**config.mk**
```make
export PLATFORM = asap7
export DESIGN_NAME = pipeline_hazard_ctrl
export DESIGN_NICKNAME = d
export VERILOG_FILES = /design/src/rtl/pipeline_hazard_ctrl.sv
export SDC_FILE = /design/constraint.sdc
export NUM_CORES = 1
export LEC_CHECK = 0
export ABC_AREA = 1
export BUFFER_PORTS_ARGS = -buffer_cell BUFx2_ASAP7_75t_R
export CORE_ASPECT_RATIO = 2
export CORE_MARGIN = 1.5
export CORE_UTILIZATION = 50
export CORNER = TC
export CTS_BUF_LIST = BUFx8_ASAP7_75t_R
export DETAILED_ROUTE_END_ITERATION = 7
export HOLD_SLACK_MARGIN = 5.0
export PLACE_DENSITY = 0.68
export SLEW_MARGIN = 20
export SYNTH_ARGS = -nofsm -noshare
export SYNTH_HDL_FRONTEND = slang
export SYNTH_SLANG_ARGS = --single-unit
```
**constraint.sdc**
```tcl
# times in ps, capacitances in fF
create_clock -name CLK -period 445 [get_ports CLK]
set_input_delay 66.75 -clock CLK [delete_from_list [all_inputs] [get_ports CLK]]
set_output_delay 66.75 -clock CLK [all_outputs]
set_load 1 [all_outputs]
```
**src/rtl/pipeline_hazard_ctrl.sv**
```systemverilog
// Hazard and sequencing controller for a 5-stage (IF, ID, EX, MEM, WB) pipeline
// without forwarding.
//
// In-flight register-file and SP writers are tracked in a shift-register
// scoreboard, one slot per stage between issue and write-back. A read-after-write
// dependence of the instruction in ID on any in-flight writer stalls IF/ID and
// inserts a bubble into ID/EX. A taken PC_load resolved in EX squashes the
// instruction in ID, and the wrong-path instructions behind it for FLUSH_CYCLES
// further cycles.
//
// Ports:
//   CLK, RSTN      clock (rising edge), asynchronous active-low reset
//   dec_*          decode-stage instruction: valid, sources A/B with use flags,
//                  register-file write flag and destination, SP access flag
//   ex_pc_load     taken PC_load resolved in EX this cycle
//   IF_EN, ID_EN   fetch/PC and decode register enables
//   ID_FLUSH       force a bubble into the decode-to-execute register
//   STALL          data-hazard stall active this cycle
//   STALL_CNT      saturating count of stall cycles
module pipeline_hazard_ctrl #(
    parameter int unsigned DEPTH        = 3,
    parameter int unsigned FLUSH_CYCLES = 1,
    parameter int unsigned CNT_W        = 16
) (
    input  logic             CLK,
    input  logic             RSTN,
    input  logic             dec_valid,
    input  logic [2:0]       dec_srcA,
    input  logic             dec_useA,
    input  logic [2:0]       dec_srcB,
    input  logic             dec_useB,
    input  logic             dec_wren,
    input  logic [2:0]       dec_writeAd,
    input  logic             dec_spr,
    input  logic             ex_pc_load,
    output logic             IF_EN,
    output logic             ID_EN,
    output logic             ID_FLUSH,
    output logic             STALL,
    output logic [CNT_W-1:0] STALL_CNT
);

    localparam int unsigned FC_W = (FLUSH_CYCLES > 1) ? $clog2(FLUSH_CYCLES + 1) : 1;

    typedef enum logic [0:0] {
        StRun,
        StFlush
    } state_e;

    state_e            state_q, state_d;
    logic [FC_W-1:0]   fcnt_q, fcnt_d;
    logic [CNT_W-1:0]  stall_cnt_q;

    // Scoreboard: slot 0 is the instruction now in EX, slot DEPTH-1 the one in WB.
    logic [DEPTH-1:0]  sb_v_q;
    logic [DEPTH-1:0]  sb_wr_q;
    logic [DEPTH-1:0]  sb_spr_q;
    logic [2:0]        sb_addr_q [DEPTH];

    logic hazard_raw;
    logic hazard;
    logic issue;
    logic if_en, id_en, id_flush, stall;

    // The WB slot still counts: the register-file write lands at the end of WB.
    always_comb begin
        hazard_raw = 1'b0;
        for (int i = 0; i < int'(DEPTH); i++) begin
            if (sb_v_q[i]) begin
                if (sb_wr_q[i] && dec_useA && (sb_addr_q[i] == dec_srcA)) hazard_raw = 1'b1;
                if (sb_wr_q[i] && dec_useB && (sb_addr_q[i] == dec_srcB)) hazard_raw = 1'b1;
                if (sb_spr_q[i] && dec_spr) hazard_raw = 1'b1;
            end
        end
        hazard = dec_valid & hazard_raw;
    end

    always_comb begin
        state_d  = state_q;
        fcnt_d   = fcnt_q;
        if_en    = 1'b1;
        id_en    = 1'b1;
        id_flush = 1'b0;
        stall    = 1'b0;
        issue    = 1'b0;
        if (ex_pc_load) begin
            // Squash wins over everything, including a pending data hazard.
            id_flush = 1'b1;
            if (FLUSH_CYCLES != 0) begin
                state_d = StFlush;
                fcnt_d  = FC_W'(FLUSH_CYCLES);
            end else begin
                state_d = StRun;
            end
        end else begin
            unique case (state_q)
                StRun: begin
                    if (hazard) begin
                        if_en    = 1'b0;
                        id_en    = 1'b0;
                        id_flush = 1'b1;
                        stall    = 1'b1;
                    end else begin
                        issue = dec_valid;
                    end
                end
                StFlush: begin
                    id_flush = 1'b1;
                    if (fcnt_q <= FC_W'(1)) begin
                        state_d = StRun;
                        fcnt_d  = '0;
                    end else begin
                        fcnt_d = fcnt_q - FC_W'(1);
                    end
                end
                default: begin
                    state_d = StRun;
                    fcnt_d  = '0;
                end
            endcase
        end
    end

    always_ff @(posedge CLK or negedge RSTN) begin
        if (!RSTN) begin
            state_q <= StRun;
            fcnt_q  <= '0;
        end else begin
            state_q <= state_d;
            fcnt_q  <= fcnt_d;
        end
    end

    always_ff @(posedge CLK or negedge RSTN) begin
        if (!RSTN) begin
            sb_v_q   <= '0;
            sb_wr_q  <= '0;
            sb_spr_q <= '0;
            for (int i = 0; i < int'(DEPTH); i++) begin
                sb_addr_q[i] <= 3'd0;
            end
        end else begin
            for (int i = int'(DEPTH) - 1; i > 0; i--) begin
                sb_v_q[i]    <= sb_v_q[i-1];
                sb_wr_q[i]   <= sb_wr_q[i-1];
                sb_spr_q[i]  <= sb_spr_q[i-1];
                sb_addr_q[i] <= sb_addr_q[i-1];
            end
            // Non-writers and bubbles enter as invalid entries.
            sb_v_q[0]    <= issue & (dec_wren | dec_spr);
            sb_wr_q[0]   <= issue & dec_wren;
            sb_spr_q[0]  <= issue & dec_spr;
            sb_addr_q[0] <= issue ? dec_writeAd : 3'd0;
        end
    end

    always_ff @(posedge CLK or negedge RSTN) begin
        if (!RSTN) begin
            stall_cnt_q <= '0;
        end else if (stall && (stall_cnt_q != '1)) begin
            stall_cnt_q <= stall_cnt_q + CNT_W'(1);
        end
    end

    // While in reset the pipeline front end is frozen and ID/EX held empty.
    always_comb begin
        if (!RSTN) begin
            IF_EN    = 1'b0;
            ID_EN    = 1'b0;
            ID_FLUSH = 1'b1;
            STALL    = 1'b0;
        end else begin
            IF_EN    = if_en;
            ID_EN    = id_en;
            ID_FLUSH = id_flush;
            STALL    = stall;
        end
    end

    assign STALL_CNT = stall_cnt_q;

endmodule

```
==> metrics.md <==
| Metric | Value |
|---|---|
| NetSw | `0.0000523 W` |
| Postcts setup bufs | `0` |
| Die Area | `about 130 um2` |
| Fin. Hold Viols | `0` |
| Crit start category | `register` |
| Fill cell count | `416` |
| Port bufs | `36` |
| WL/cell | `approximately 1.5 um` |
| Post-synthesis compound-gate area fraction | `6.66%` |
| Share of layout cells above drive strength 1 | `roughly 37%` |
| Final Cycle Share | `93.2%` |
| Vias | `2031` |
| Slowest CP cell | `DFFASRHQNx1` |
| Final setup fails | `0` |
| Post-synthesis cell type count | `25` |
| Post-CTS Resized | `0` |
| CTS Hold Buffers Added | `0` |
| Max_slew headroom | `~62%` |
| Worst Skew | `2.45 ps` |
| Die H | `14.8 um` |
| Initial DRC count | `23` |
| Worst setup EP type | `primary output` |
| Clock share of power | `47.7%` |
| H-tree depth | `2` |
| Max stage delay on crit path | `74 ps` |
| Clk Latency, worst-skew pair | `approximately 48 ps` |
| Setup TNS | `0 ps` |
| Cell Area, Synth | `between 30 and 40 um2` |
| Area grow syn2layout | `21.5%` |
| Clk pin slew, worst setup/hold paths | `between 15 and 20 ps` |
| Initial Utilization | `51.1%` |
| 1st-pass router iterations | `2` |
| Layout Cells excl Fill | `about 400` |
| F_max | `2410 MHz` |
| Status | `finished, final reports clean` |
| Final Core Density | `62.1%` |
| Final wirelength | `a little under 600 um` |
| Total GRT Usage | `6.11%` |
| TritonCTS clock tree | `done` |
| Vias per cell | `5.13` |
| Drt drc | `0` |
| Clock Path Buffers | `2` |
| Ports | `37` |
| Area share of fa/ha/maj cells after synthesis | `0%` |
| WP buf/inv | `2` |
| Row count | `43` |
| WL M3 | `362 um` |
| Cell area after layout | `42.0 um2` |
| Critical path class | `reg -> out` |
| Post-synthesis sequential area ratio | `38.3%` |
| Max-slew violation count | `0` |
| Grt ovf | `0` |
| Number of global-route vias before repair | `about 2100` |
| Critical Path AT | `348 ps` |
| Peak supply drop | `between 4000 and 5000 uV` |
| GP Congestion | `0.510` |
| Internal power | `~0.00011 W` |
| Yosys warns | `1` |
| Slew @ Worst Pin | `between 100 and 150 ps` |
| Flop pwr share | `approximately 37%` |
| Pin count of the biggest net entering global routing | `22` |
| LEAKAGE | `30.0 nW` |
| Simple-gate portion of the synthesized area | `37.1%` |
| DIE WIDTH | `8.88 um` |
| Final Power | `between 0.00015 and 0.0002 W` |
| # placed instances | `388` |
| Main combinational cell family by area after synthesis | `simple AND/OR/NAND/NOR gates` |
| Syn avg cell area | `about 0.15 um2` |
| Number of buffers created by CTS | `5` |
| Synth Instances | `233` |
| Pwr Density | `3850 mW/mm2` |
| First-pass GRT wire length | `994 um` |
| Commonest cells after routing, fill and taps aside | `INVx1 (38), BUFx2 (36), DFFASRHQNx1 (35), TIEHIx1 (35), NAND2x1 (25)` |
| RSZ-0062 raised after global routing | `no` |
| Clock sinks | `35` |
| WP data required | `378 ps` |
| Core box area | `between 60 and 70 um2` |
| XOR/XNOR Fraction of Synth Area | `10.2%` |
| CP cell instances | `AND2x2 > NOR2x1 > NAND2x1 > NOR2x1 > OAI21x1 > NAND2x1 > OAI21x1 > NOR2x2 > INVx1 > AND2x2 > BUFx2` |
| Post-place instance area | `40.9 um2` |
| Part of the power in combinational logic | `15.2%` |
| Leading cell type in the layout, fill and taps excluded | `INVx1` |
| M4 wire len | `~25 um` |
| Shortest period the worst path allows | `415 ps` |
| Hold Crit Class | `in -> reg` |
| Crit path max fanout | `11` |
| Diodes inserted | `0` |
| Net Sw Frac | `between 30% and 40%` |
| M2 wire length | `roughly 180 um` |
| Root buffer cell | `BUFx8` |
| Top delay family on crit path | `simple AND/OR/NAND/NOR gates` |
| Detailed Place HPWL | `roughly 500 um` |
| Seq cells post-synth | `35` |
| Max Cap Viol | `0` |
| Fin nets | `326` |
| Routed Antenna Nets | `0` |
==> Yosys cell counts <==
library cell,instances,share of area (%)
NAND3x2,3,2.5
AND5x1,1,0.34
NAND2x2,19,8.0
AOI21x1,8,2.7
NOR3x2,2,1.7
XOR2x2,22,10
NAND3x1,14,6.5
INVx1,38,4.8
BUFx6f,1,0.42
AO21x1,1,0.25
DFFASRHQNx1,35,38
AND2x2,10,2.5
OR2x2,3,0.76
BUFx2,2,0.42
NOR3x1,1,0.46
OAI21x1,11,3.7
INVx2,3,0.51
NOR2x1,21,5.3
NAND2x1,25,6.3
TIEHIx1,1,0.13
BUFx12f,1,0.76
AND3x1,4,1.0
NOR2x2,4,1.7
INVx3,2,0.42
BUFx3,1,0.25
==> path summary, 6_finish.rpt <==
path                                          startpoint                         to  slack (ps)  cells past startpoint
worst max-delay path              sb_addr_q[3]$_DFF_PN0_                      ID_EN          30                     11
worst min-delay path                          ex_pc_load          state_q$_DFF_PN0_          21                      1
worst max register to register  STALL_CNT[0]$_DFFE_PN0P_  STALL_CNT[10]$_DFFE_PN0P_          81                     10
worst min register to register       sb_v_q[1]$_DFF_PN0_        sb_v_q[2]$_DFF_PN0_          53                      1
max in group asynchronous                           RSTN     sb_addr_q[3]$_DFF_PN0_         341                      2
min in group asynchronous                           RSTN     sb_addr_q[7]$_DFF_PN0_          31                      1
==> registers in the layout, indices dropped and copies added, names as in the netlist <==
signal,count
STALL_CNT,16
sb_addr_q,9
sb_spr_q,3
sb_v_q,3
sb_wr_q,3
state_q,1
==> power groups by stage <==
stage / clock network [W] / logic, W / registers (W)
finish: 0.0000772 / 0.0000246 / 0.0000600
global route: 0.0000814 / 0.0000261 / 0.0000602
CTS: 0.0000782 / 0.0000248 / 0.0000601
detailed placement: 0 / 0.0000247 / 0.0000615
global placement: 0 / 0.0000246 / 0.0000615
floorplan: 0 / 0.0000166 / 0.0000612
==> per-layer routing <==
layer,up-vias,track usage (%),part of all wire [%]
M7,-,0,0
M6,0,0,0
M5,0,2.40,4.2
M4,23,1.80,4.2
M3,63,14.9,61
M2,1137,10.1,30
M1,808,-,-
==> logic make-up after synthesis <==
kind of cell	after synthesis
XOR/XNOR	22
buffers and inverters	48
AO/OA/AOI/OAI	20
other	1
flip-flops	35
AND/OR/NAND/NOR	107
==> final cells by class <==
class	instances	area (um2)	area share [%]
inverter	43	1.98	4.72
tie	35	1.53	3.64
tap	86	2.51	5.96
clock inverter	3	0.233	0.555
sequential	35	13.3	31.6
clock buffer	5	0.875	2.08
multi-input combinational	149	18.7	44.4
timing repair buffer	40	2.97	7.07
==> stage by stage <==
| stage | hold slack (ps) | setup WS, ps |
|---|---|---|
| 2_1_floorplan | 45.6 | 80.0 |
| 3_3_place_gp | 53.4 | 66.3 |
| 3_5_place_dp | 53.1 | 64.7 |
| 4_1_cts | 20.3 | 26.3 |
| 5_1_grt | 19.3 | 15.3 |
| 6_report | 20.7 | 30.1 |
No activity file was read; power rests on OpenSTA's default activity.
